[config.mk]
export PLATFORM = asap7
export DESIGN_NAME = param_reg_file
export DESIGN_NICKNAME = d
export VERILOG_FILES = /design/src/rtl/param_reg_file_pkg.sv /design/src/rtl/param_reg_file_rf_cell.sv /design/src/rtl/param_reg_file.sv
export SDC_FILE = /design/constraint.sdc
export NUM_CORES = 1
export LEC_CHECK = 0
export BUFFER_PORTS_ARGS = -buffer_cell BUFx2_ASAP7_75t_R
export CORE_ASPECT_RATIO = 1.5
export CORE_UTILIZATION = 32
export CORNER = TC
export DETAILED_ROUTE_END_ITERATION = 8
export SYNTH_ARGS = -nofsm -noshare
export SYNTH_HDL_FRONTEND = slang
export SYNTH_SLANG_ARGS = --single-unit
[constraint.sdc]
# times in ps, capacitances in fF
create_clock -name Clock -period 540 [get_ports Clock]
set_input_delay 27 -clock Clock [delete_from_list [all_inputs] [get_ports Clock]]
set_output_delay 27 -clock Clock [all_outputs]
set_load 3 [all_outputs]
[src/rtl/param_reg_file_pkg.sv]
// Shared definitions for the parametrised R/T register file.
// Function codes and read-select width helper.
package param_reg_file_pkg;

    localparam logic [2:0] FS_CLR  = 3'b000;
    localparam logic [2:0] FS_LOAD = 3'b001;
    localparam logic [2:0] FS_DEC  = 3'b010;
    localparam logic [2:0] FS_INC  = 3'b011;
    localparam logic [2:0] FS_SHL  = 3'b100;
    localparam logic [2:0] FS_SHR  = 3'b101;
    localparam logic [2:0] FS_ROL  = 3'b110;
    localparam logic [2:0] FS_HOLD = 3'b111;

    function automatic int sel_w(input int n);
        return (n <= 2) ? 1 : $clog2(n);
    endfunction

endpackage

[src/rtl/param_reg_file_rf_cell.sv]
// One register of the file plus its sticky limit flag.
// Applies the shared function code when enabled.
module rf_cell
    import param_reg_file_pkg::*;
#(
    parameter int WIDTH    = 8,
    parameter int SATURATE = 0
) (
    input  logic             Clock,
    input  logic             Reset,
    input  logic             En,
    input  logic [2:0]       FunSel,
    input  logic [WIDTH-1:0] Input,
    output logic [WIDTH-1:0] Q,
    output logic             Limit
);

    localparam logic SAT = (SATURATE != 0);

    always_ff @(posedge Clock) begin
        if (Reset) begin
            Q     <= '0;
            Limit <= 1'b0;
        end else if (En) begin
            case (FunSel)
                FS_CLR: begin
                    Q     <= '0;
                    Limit <= 1'b0;
                end
                FS_LOAD: begin
                    Q     <= Input;
                    Limit <= 1'b0;
                end
                FS_DEC: begin
                    if (Q == '0) begin
                        Limit <= 1'b1;
                        Q     <= SAT ? Q : Q - WIDTH'(1);
                    end else begin
                        Q <= Q - WIDTH'(1);
                    end
                end
                FS_INC: begin
                    if (Q == '1) begin
                        Limit <= 1'b1;
                        Q     <= SAT ? Q : Q + WIDTH'(1);
                    end else begin
                        Q <= Q + WIDTH'(1);
                    end
                end
                FS_SHL:  Q <= {Q[WIDTH-2:0], 1'b0};
                FS_SHR:  Q <= {1'b0, Q[WIDTH-1:1]};
                FS_ROL:  Q <= {Q[WIDTH-2:0], Q[WIDTH-1]};
                default: Q <= Q;
            endcase
        end
    end

endmodule

[src/rtl/param_reg_file.sv]
// NUM_T temporary + NUM_R general registers sharing one function code.
// Read index: T1..Tn first, then R1..Rn; out-of-range reads give zero.
module param_reg_file
    import param_reg_file_pkg::*;
#(
    parameter int WIDTH    = 8,
    parameter int NUM_R    = 4,
    parameter int NUM_T    = 4,
    parameter int SATURATE = 0,
    localparam int N       = NUM_T + NUM_R,
    localparam int SEL_W   = sel_w(NUM_T + NUM_R)
) (
    input  logic             Clock,
    input  logic             Reset,
    input  logic [WIDTH-1:0] Input,
    input  logic [2:0]       FunSel,
    input  logic [NUM_R-1:0] RSel,
    input  logic [NUM_T-1:0] TSel,
    input  logic [SEL_W-1:0] O1Sel,
    input  logic [SEL_W-1:0] O2Sel,
    output logic [WIDTH-1:0] Output1,
    output logic [WIDTH-1:0] Output2,
    output logic [N-1:0]     Limit
);

    logic [WIDTH-1:0] q [N];
    logic [N-1:0]     en;

    // Select vectors are MSB-first: bit [n-1] is register 1.
    for (genvar i = 0; i < N; i++) begin : g_cell
        if (i < NUM_T) begin : g_t
            assign en[i] = TSel[NUM_T-1-i];
        end else begin : g_r
            assign en[i] = RSel[NUM_R-1-(i-NUM_T)];
        end

        rf_cell #(
            .WIDTH    (WIDTH),
            .SATURATE (SATURATE)
        ) u_cell (
            .Clock  (Clock),
            .Reset  (Reset),
            .En     (en[i]),
            .FunSel (FunSel),
            .Input  (Input),
            .Q      (q[i]),
            .Limit  (Limit[i])
        );
    end

    always_comb begin
        Output1 = '0;
        Output2 = '0;
        for (int i = 0; i < N; i++) begin
            if (O1Sel == SEL_W'(i)) Output1 = q[i];
            if (O2Sel == SEL_W'(i)) Output2 = q[i];
        end
    end

endmodule

[Word-level counts from Yosys, hierarchy flattened]
Index checks and enable logic that the tools add are counted.
Storage, ports and cells
  bits of input ports: 27
  output and inout port bits: 24
  register bits after elaboration: 72
  word-level logic and storage cells: 154
Operators by class
  equal/unequal tests: 44
  muxes and demuxes: 48
  reduce and logical (&&, ||, !) cells: 30
  add/sub/neg operators: 16
Operators with widths (number)
  one-hot mux 8 bit (7 select lines): 8
  two-way mux 8 bit: 16
  adder 8 x 1 -> 8 bit, second input constant: 8
  == test 8 bit, second input constant: 8
  zero test 8 bit: 8
  subtractor 8 x 1 -> 8 bit, second input constant: 8
  == test 3 bit, second input constant: 11
  inequality test 2 x 1 -> 1 bit, second input constant: 16
  AND reduction 4 bit: 8
  one-hot mux 1 bit (3 select lines): 8
  == test 3 x 2 -> 1 bit, second input constant: 6
  two-way mux 1 bit: 16
  AND reduction 2 bit: 8
  == test 3 x 1 -> 1 bit, second input constant: 3
  zero test 3 bit: 3
  nonzero test 7 bit: 1
  nonzero test 3 bit: 1
  OR reduction 2 bit: 1

[Depth between registers and ports, before layout]
Gate-level depths: netlist of the first run.
  word-level depth: 9
  gate-level depth with buffers: 13
  mapped depth without buffers: 10

[By module]
From an unflattened synthesis of the first run, not the netlist that was laid out.
Unflattened totals
  cell total of the unflattened synthesis: 1225
  area, all modules: 139.953 µm²
By module, submodules not included
  rf_cell (g_cell[0].u_cell ...): cells each 131, area an instance 15.265 µm², seq. area each 2.624 µm², times used 7
  param_reg_file: cells each 171, area an instance 17.554 µm², seq. area each 0.000 µm², times used 1
  rf_cell (g_cell[7].u_cell): cells each 137, area an instance 15.542 µm², seq. area each 2.624 µm², times used 1

[Worst setup path before layout of the first run]
Ideal clock, no wire load.
  path kind: input to register
  from: input port FunSel[2]
  to: register g_cell[2].u_cell.Q[6]
  stages on the path: 13
  path slack: 179.4 ps
  required time: 518.4 ps
  arrival: 339.0 ps
  library setup time: 21.6 ps
  path buffers: 3
  cells stage by stage: BUFx12f -> INVx8 -> AND3x2 -> INVx2 -> BUFx6f -> BUFx12f -> FAx1 -> OR5x1 -> OR4x1 -> OA21x2 -> OR3x1 -> AO21x1 -> AOI21x1
Between the ends
  longest elaborated chain between the ends: 3
  elaborated cells on any way between the ends: 10
  classes of those cells: eq/ne: 6; mux: 1; reduce/logical: 3
Ends and longest elaborated chain
  start: declaration: line param_reg_file.sv:16  | input logic [2:0] FunSel,
  == test 3 x 1 -> 1 bit (tied with other cells): line param_reg_file_rf_cell.sv:25  | case (FunSel)
  nonzero test 7 bit (no source line)
  AND reduction 2 bit (no source line)
  end signal: assignment: line param_reg_file_rf_cell.sv:31  | Q <= Input;
  end signal: assignment: line param_reg_file_rf_cell.sv:37  | Q <= SAT ? Q : Q - WIDTH'(1);
  end signal: assignment: line param_reg_file_rf_cell.sv:39  | Q <= Q - WIDTH'(1);
  end: declaration: line param_reg_file_rf_cell.sv:14  | output logic [WIDTH-1:0] Q,
Several ways; a longest one is shown, not always the timed one.
A chain may end at the register's enable or synchronous reset.

[Worst setup path in the final report of the first run]
  from: register g_cell[2].u_cell.Q[0]
  to: register g_cell[2].u_cell.Q[6]
Between the ends
  longest elaborated chain between the ends: 2
  elaborated cells on any way between the ends: 3
  classes of those cells: add/sub: 2; mux: 1
Ends and longest elaborated chain (line)
  adder 8 x 1 -> 8 bit / subtractor 8 x 1 -> 8 bit (equally long branches)
  one-hot mux 8 bit (7 select lines) (*): param_reg_file_rf_cell.sv:25
Mark *: on every way between the ends. The rest lies on a longest branch, timed or not.

==> metrics.md, run 1 <==
| Metric | Value |
|---|---|
| Data arrival, critical path | `just over 400 ps` |
| Final-stage net count | `about 1000` |
| DIE AREA | `roughly 470 µm²` |
| Power Dens Cells | `about 5000 mW/mm²` |
| Clk slew on worst S/H paths | `~17 ps` |
| Startpoint types | `register` |
| Post-synth top area share | `about 17%` |
| Static Leak | `roughly 0.097 µW` |
| Routed Antenna Nets | `0` |
| Hold Path End | `g_cell[0].u_cell.Q[0]` |
| Unrepaired setup endpoints after global routing | `no` |
| Setup TNS | `0 ps` |
| Final Hold Fails | `0` |
| CTS resizes | `0` |
| M4 WL | `between 400 and 500 µm` |
| Reg2Reg Setup Slack | `about 170 ps` |
| GRT Total Usage | `around 10%` |
| Tmin final | `around 370 ps` |
| Final WS setup | `168.1 ps` |
| Net Count, Synth | `~1100` |
| Post-synth top flop | `DFFHQNx1` |
| Crit path kind | `register to register` |
| Max Root-Sink Buffers | `2` |
| FMAX | `about 2700 MHz` |
| Vias post-DR | `roughly 11000` |
| Routed len/inst | `approximately 3.4 µm` |
| CTS H-tree depth | `3` |
| Largest stage delay on the critical path | `~93 ps` |
| Element type at the critical path end | `register` |
| Worst-skew pair later-pin latency | `slightly below 60 ps` |
| Hold depth | `3` |
| Tcrit/Tclk final | `approximately 69%` |
| Library cells used by synthesis | `43` |
| Die height | `25.93 µm` |
| Relative slew slack | `between 30% and 40%` |
| Syn_area_per_cell | `approximately 0.12 µm²` |
| Fin. max-slew vios | `0` |
| HP Class | `input port to register` |
| Setup violators final | `0` |
| DP Worst Slack | `approximately 120 ps` |
| Mapped Cells | `1048` |
| Worst EP required | `between 500 and 600 ps` |
| Total wire length | `~4000 µm` |
| Hold Slack | `~11 ps` |
| Post-CTS Setup Inserts | `0` |
| Mapped Area | `approximately 120 µm²` |
| Worst IR Drop VDD | `around 1.5 mV` |
| Worst Skew | `about 3.2 ps` |
| HPWL after DPL | `2732 µm` |
| YS warnings | `1` |
| Post-synth top area cell | `DFFHQNx1` |
| Crit-path max FO | `11` |
| CTS Sinks | `approximately 70` |
| I/O Pins | `just over 50` |
| Actual slew at the worst max-slew pin | `around 210 ps` |
| Wire length on M3 | `roughly 2000 µm` |
| CTS buffer count | `9` |
| IO Port Bufs | `50` |
| Reg-to-Reg End | `g_cell[2].u_cell.Q[6]` |
| Fillers | `1847` |
| CTS tree | `built` |
| Vias per cell | `roughly 9.2` |
| First-pass GRT wire length | `5732 µm` |
| Remaining routing DRC violations | `0` |
| Diode count | `0` |
| Area of the core | `about 380 µm²` |
| Die width | `17.96 µm` |
| Row Count | `88` |
| HP Start | `TSel[3]` |
| Share of cells above drive strength 1 | `about a third` |
| Initial core utilization | `about 32%` |
| MaxCap Viol Count | `0` |
| Number of global-route vias before repair | `9231` |
| Clk Tree Root Cell | `BUFx8` |
| Worst path slowest cell | `DFFHQNx1` |
| FF-to-FF Start | `g_cell[2].u_cell.Q[0]` |
| Overflow after GRT | `0` |
| First DRT Iteration DRCs | `300` |
| Gpl congestion | `between 0.6 and 0.7` |
| Outcome | `finished, final reports clean` |
| Largest net degree at the start of global routing | `58` |
| Synthesized flop and latch total | `72` |
| DRT Pass-1 Iters | `4` |
| Dominant cells by area after synthesis | `DFFHQNx1, OA211x2, AO21x1` |
| CTS Hold Bufs | `0` |
| R2R cell count | `8` |
| M2 wire length | `around 1300 µm` |
| Sequential share of the synthesized area | `between 10% and 20%` |
| Area growth, synth to finish | `1.431%` |
| Asr flop ratio synth | `0%` |
| Cell Chain, Critical Path | `INVx1 -> FAx1 -> OR5x1 -> OR4x1 -> OA21x2 -> OR3x1 -> AO21x1 -> AOI21x1` |
==> layer usage <==
layer / global-route usage, % / vias to the layer above / share of wire, %
M7: 0.3947 / - / 0.48
M6: 0.01361 / 4 / 0.025
M5: 3.716 / 6 / 5.1
M4: 2.428 / 163 / 11
M3: 21.83 / 978 / 51
M2: 20.68 / 5946 / 32
M1: - / 3725 / -
==> synth_stat cells, drive strengths merged, types with 9 or more instances <==
| master | instances |
|---|---|
| AND2 | 39 |
| AND3 | 35 |
| AND4 | 31 |
| AND5 | 20 |
| AO21 | 100 |
| AO221 | 14 |
| AO32 | 14 |
| AOI21 | 32 |
| AOI211 | 9 |
| BUF | 130 |
| DFFHQN | 72 |
| INV | 77 |
| NAND2 | 62 |
| NOR2 | 38 |
| OA21 | 22 |
| OA211 | 76 |
| OA22 | 51 |
| OA222 | 11 |
| OAI21 | 30 |
| OAI22 | 23 |
| OR2 | 15 |
| OR3 | 47 |
| OR4 | 18 |
| OR5 | 10 |
| XNOR2 | 41 |
| XOR2 | 9 |
==> flip-flops by register name, indices dropped and copies added, names as in the netlist <==
| signal | cells |
|---|---|
| g_cell.u_cell.Limit | 8 |
| g_cell.u_cell.Q | 64 |
==> power breakdown <==
group / total (µW) / leakage, µW / internal [µW] / switching, µW
Clock: 158 / 0.00365 / 94.4 / 63.8
Combinational: 244 / 0.0771 / 121 / 122
Sequential: 216 / 0.0162 / 176 / 40.2
==> cell families after synthesis <==
logic type / share of synthesized area [%]
fa+ha+maj: 1.336
xor+xnor: 6.693
simple gates: 24.40
buf+inv: 11.79
compound gates: 38.61
flops: 17.18
==> metrics by stage <==
| step | cell area (µm²) | utilization, % | power (µW) | std cells |
|---|---|---|---|---|
| final | 124.0 | 32.75 | 618.0 | 1172 |
| after global routing | 124.0 | 32.75 | 634.2 | 1172 |
| after CTS | 124.0 | 32.75 | 615.2 | 1172 |
| after detailed placement | 121.3 | 32.05 | 461.0 | 1156 |
| after global placement | 121.3 | 32.05 | 459.7 | 1156 |
| after floorplan | 122.2 | - | 433.3 | 1048 |
==> layout make-up <==
| type | count | area (µm²) | share of cell area, % |
|---|---|---|---|
| inverters | 77 | 3.558 | 2.870 |
| flip-flops and latches | 72 | 21.00 | 16.94 |
| multi-input cells | 769 | 86.81 | 70.03 |
| well taps | 176 | 5.132 | 4.140 |
| clock buffers | 16 | 2.654 | 2.141 |
| repair buffers | 62 | 4.811 | 3.881 |
==> cells in the final DEF (no fill, tap or decap), drive strengths merged, types with 8 or more instances in the layout <==
cell type,Yosys,final
NOR2,38,38
AND5,20,20
OA21,22,22
OAI21,30,30
AOI221,8,8
AOI211,9,9
OR3,47,47
FA,8,8
OR5,10,10
AO221,14,14
AO21,100,100
XNOR2,41,41
OA222,11,11
OAI22,23,23
AND2,39,39
AND4,31,31
OA211,76,76
BUF,130,78
INV,77,77
XOR2,9,9
OR4,18,18
DFFHQN,72,72
OR2,15,15
AOI21,32,32
NAND2,62,62
AO32,14,14
AND3,35,35
OA22,51,51
==> worst max-delay path: cells and delay by family (launching register included) <==
kind	cells	cell delay [ps]
flip-flops	1	93
buffers and inverters	1	38
AO/OA/AOI/OAI	3	56
adder cells (fa/ha/maj)	1	44
AND/OR/NAND/NOR	3	125
==> worst max path at each step <==
stage                          startpoint                    end  slack (ps)  depth (start not counted)
global route        g_cell[2].u_cell.Q[0]  g_cell[2].u_cell.Q[6]         160                          8
detailed placement              FunSel[2]  g_cell[6].u_cell.Q[4]         118                         12
floorplan                       FunSel[2]  g_cell[2].u_cell.Q[6]         179                         13
global placement                FunSel[2]  g_cell[6].u_cell.Q[4]         121                         12
CTS                 g_cell[2].u_cell.Q[0]  g_cell[2].u_cell.Q[6]         173                          8
finish              g_cell[2].u_cell.Q[0]  g_cell[2].u_cell.Q[6]         168                          8
Note: power is estimated with default switching activity, not from simulation.
==> inputs of run 2 (changes only) <==
--- a/config.mk
+++ b/config.mk
@@ -5,6 +5,7 @@
 export SDC_FILE = /design/constraint.sdc
 export NUM_CORES = 1
 export LEC_CHECK = 0
+export ABC_AREA = 1
 export BUFFER_PORTS_ARGS = -buffer_cell BUFx2_ASAP7_75t_R
 export CORE_ASPECT_RATIO = 1.5
 export CORE_UTILIZATION = 32
==> constraint.sdc (replaced) <==
# times in ps, capacitances in fF
create_clock -name Clock -period 320 [get_ports Clock]
set_input_delay 16 -clock Clock [delete_from_list [all_inputs] [get_ports Clock]]
set_output_delay 16 -clock Clock [all_outputs]
set_load 3 [all_outputs]
==> run 2 against run 1 <==
Net effect: clock power grew 72%; sequential share of layout area shrank 1.9 points; flip-flop and latch count is the same; hold slack gained 1.9 ps; synthesized cell count grew 8.3%; cell area grew 13%; final cell count grew 18%; critical endpoint is now Output1[6].
==> metrics.md, run 2 <==
| Metric | Value |
|---|---|
| Worst IR Drop VDD | `4.022 mV (+170%)` |
| Routed Antenna Nets | `0 (unchanged)` |
| Dominant cells by area after synthesis | `DFFHQNx1, AOI21x1, NAND2x1` |
| Die width | `18.21 µm (+1.4%)` |
| Cell Chain, Critical Path | `INVx1 -> AO32x1 -> AO21x1 -> OR3x1 -> BUFx2` |
| Largest stage delay on the critical path | `71 ps (-22 ps)` |
| FMAX | `between 3000 and 4000 MHz` |
| Largest net degree at the start of global routing | `36 (-38%)` |
| Actual slew at the worst max-slew pin | `132.8 ps (-74.44 ps)` |
| Fin. max-slew vios | `0 (unchanged)` |
| Worst Skew | `2.725 ps (-0.4335 ps)` |
| Worst path bufs/invs | `2 (+1)` |
| Clk slew on worst S/H paths | `17 ps (about the same)` |
| Vias per cell | `8.227 (-11%)` |
| CP top delay family | `flip-flops` |
| Mapped Area | `126.1 µm² (+3.2%)` |
| HPWL after DPL | `3013 µm (+10%)` |
| FF-to-FF Start | `g_cell[5].u_cell.Q[1]` |
| Setup violators final | `0 (unchanged)` |
| Gpl congestion | `0.6738 (+11%)` |
| CTS Sinks | `72 (unchanged)` |
| Initial core utilization | `32.50% (+0.21 points)` |
| Worst path slowest cell | `DFFHQNx1` |
| Post-synth top area share | `16.65% (-0.53 points)` |
| Hold depth | `4 (+1)` |
| DP Worst Slack | `23.29 ps (-94.97 ps)` |
| Vias post-DR | `11362 (+5.0%)` |
| Die height | `26.31 µm (+1.5%)` |
| Net Count, Synth | `1170 (+8.0%)` |
| CTS tree | `built` |
| Asr flop ratio synth | `0% (unchanged)` |
| Outcome | `finished, final reports clean` |
| M2 wire length | `1275 µm (+0.24%)` |
| I/O Pins | `51 (unchanged)` |
| Row Count | `89 (+1.1%)` |
| Tmin final | `~300 ps` |
| First DRT Iteration DRCs | `297 (-1.0%)` |
| Element type at the critical path end | `output port` |
| Post-CTS Setup Inserts | `0 (unchanged)` |
| Power Dens Cells | `8082 mW/mm² (+62%)` |
| Largest register by flop count | `g_cell.u_cell.Q` |
| Synthesized flop and latch total | `72 (unchanged)` |
| YS warnings | `1 (unchanged)` |
| Setup TNS | `0 ps (unchanged)` |
| HP Start | `RSel[2]` |
| Area of the core | `388.0 µm² (+2.5%)` |
| Fillers | `1956 (+5.9%)` |
| Largest registers | `g_cell.u_cell.Q: 64 flops, g_cell.u_cell.Limit: 8 flops` |
| Post-synth top area cell | `DFFHQNx1` |
| Tcrit/Tclk final | `a little over nine tenths` |
| Syn_area_per_cell | `0.1111 µm² (-4.7%)` |
| Total wire length | `3949 µm (-0.80%)` |
| Area of the multi-input gates | `92.38 µm² (+6.4%)` |
| HP Class | `input port to register` |
| Final WS setup | `13.55 ps (-154.5 ps)` |
| DRT Pass-1 Iters | `4 (unchanged)` |
| Sequential share of the synthesized area | `16.65% (-0.53 points)` |
| Mapped Cells | `1135 (+8.3%)` |
| Routed len/inst | `2.860 µm (-16%)` |
| Wire length on M3 | `2149 µm (+5.0%)` |
| Overflow after GRT | `0 (unchanged)` |
| Final Hold Fails | `0 (unchanged)` |
| Diode count | `0 (unchanged)` |
| First-pass GRT wire length | `5830 µm (+1.7%)` |
| CP Depth | `5 (-3)` |
| Static Leak | `0.1103 µW (+14%)` |
| Crit-path max FO | `5 (-6)` |
| R2R cell count | `9 (+1)` |
| Worst-skew pair later-pin latency | `57 ps (about the same)` |
| Number of global-route vias before repair | `10115 (+9.6%)` |
| Final-stage net count | `1233 (+20%)` |
| Placed cell areas | `136.6 µm² (+13%)` |
| Most common cell in the netlist | `INVx1` |
| CP startpoint | `g_cell[4].u_cell.Q[6]` |
| Share of cells above drive strength 1 | `27.18% (-7.1 points)` |
| Most common cell after layout, fill and taps aside | `INVx1` |
| Crit path kind | `register to output port` |
| Remaining routing DRC violations | `0 (unchanged)` |
| DIE AREA | `479.0 µm² (+2.9%)` |
| Commonest cells post-synth | `INVx1, AOI21x1, NAND2x1, AO21x1, DFFHQNx1` |
| Register area | `21.01 µm² (about the same)` |
| Max Root-Sink Buffers | `2 (unchanged)` |
| Library cells used by synthesis | `37 (-14%)` |
| Reg2Reg Setup Slack | `32 ps (-136 ps)` |
| MaxCap Viol Count | `0 (unchanged)` |
| Most frequent cells in the layout | `INVx1, AOI21x1, NAND2x1` |
| M4 WL | `377 µm (-13%)` |
| Max FFs per register | `64 (unchanged)` |
| CTS buffer count | `9 (unchanged)` |
| Startpoint types | `register` |
| CTS H-tree depth | `3 (unchanged)` |
| Post-route cell area | `139.5 µm² (+13%)` |
| Post-synth top flop | `DFFHQNx1` |
| Relative slew slack | `58.49% (+23 points)` |
| Unrepaired setup endpoints after global routing | `no` |
| Area growth, synth to finish | `10.60%` |
| Clk Tree Root Cell | `BUFx8` |
| Worst EP required | `304 ps (-278 ps)` |
| IO Port Bufs | `50 (unchanged)` |
| GRT Total Usage | `9.921% (-0.21 points)` |
| Data arrival, critical path | `290 ps (-123 ps)` |
## run 2: area by class of cell
| class | count | share of cell area [%] |
|---|---|---|
| Inverter | 150 | 4.820 |
| Sequential cell | 72 | 15.07 |
| Timing Repair Buffer | 128 | 8.207 |
| Clock buffer | 16 | 1.945 |
| Tap cell | 178 | 3.722 |
| Multi-Input combinational cell | 837 | 66.24 |
## run 2: cell families (layout without fill, tap and decap cells)
family / Yosys count / in the layout / synth area share, %
AOI/OAI and AO/OA: 447 / 447 / 40.75
buffers and inverters: 226 / 294 / 10.08
xor gates and xnor gates: 40 / 40 / 5.088
and+or+nand+nor: 342 / 342 / 26.13
adders and majority gates: 8 / 8 / 1.295
DFF: 72 / 72 / 16.65
## run 2: layer usage
layer	vias to the layer above	share of wire, %	GRT usage (%)
M1	4150	-	-
M2	6271	32	20.34
M3	831	54	22.28
M4	106	9.5	2.028
M5	2	3.5	2.811
M6	2	0.025	0.04032
M7	-	0.10	0.09259
## run 2: final timing paths
path	to
min reg2reg	g_cell[6].u_cell.Limit
max reg2reg	g_cell[5].u_cell.Q[4]
max	Output1[6]
min	g_cell[5].u_cell.Limit
## run 2: timing repair
| action | 4_1_cts | 5_1_grt |
|---|---|---|
| hold buffers | 1 | 0 |
| endpoints found under the hold margin | 1 | 0 |
| gates resized for setup | 0 | 2 |
| endpoints found under the setup margin | 0 | 2 |
## run 2: worst reg2reg max path, delay by kind of cell (launching register included)
family                   cells  stage delay (ps)
adder cells (fa/ha/maj)      1               37
AO/OA/AOI/OAI                2               33
AND/OR/NAND/NOR              3               57
flip-flops                   1               68
buffers and inverters        3               82
## run 2: where the power goes
part | total, µW | switching (µW) | internal (µW)
logic | 531 | 315 | 216
clock network | 272 | 109 | 163
registers | 324 | 28.1 | 295
## run 2: metrics by stage
stage | power (µW) | instances | hold WS, ps | util, %
final | 1127 | 1381 | 12.50 | 35.94
after CTS | 1125 | 1381 | 9.730 | 35.94
after floorplan | 765.5 | 1135 | 41.08 | -
after global routing | 1162 | 1381 | 10.20 | 35.94
after global placement | 855.8 | 1364 | 63.09 | 35.22
after detailed placement | 858.2 | 1364 | 63.67 | 35.22
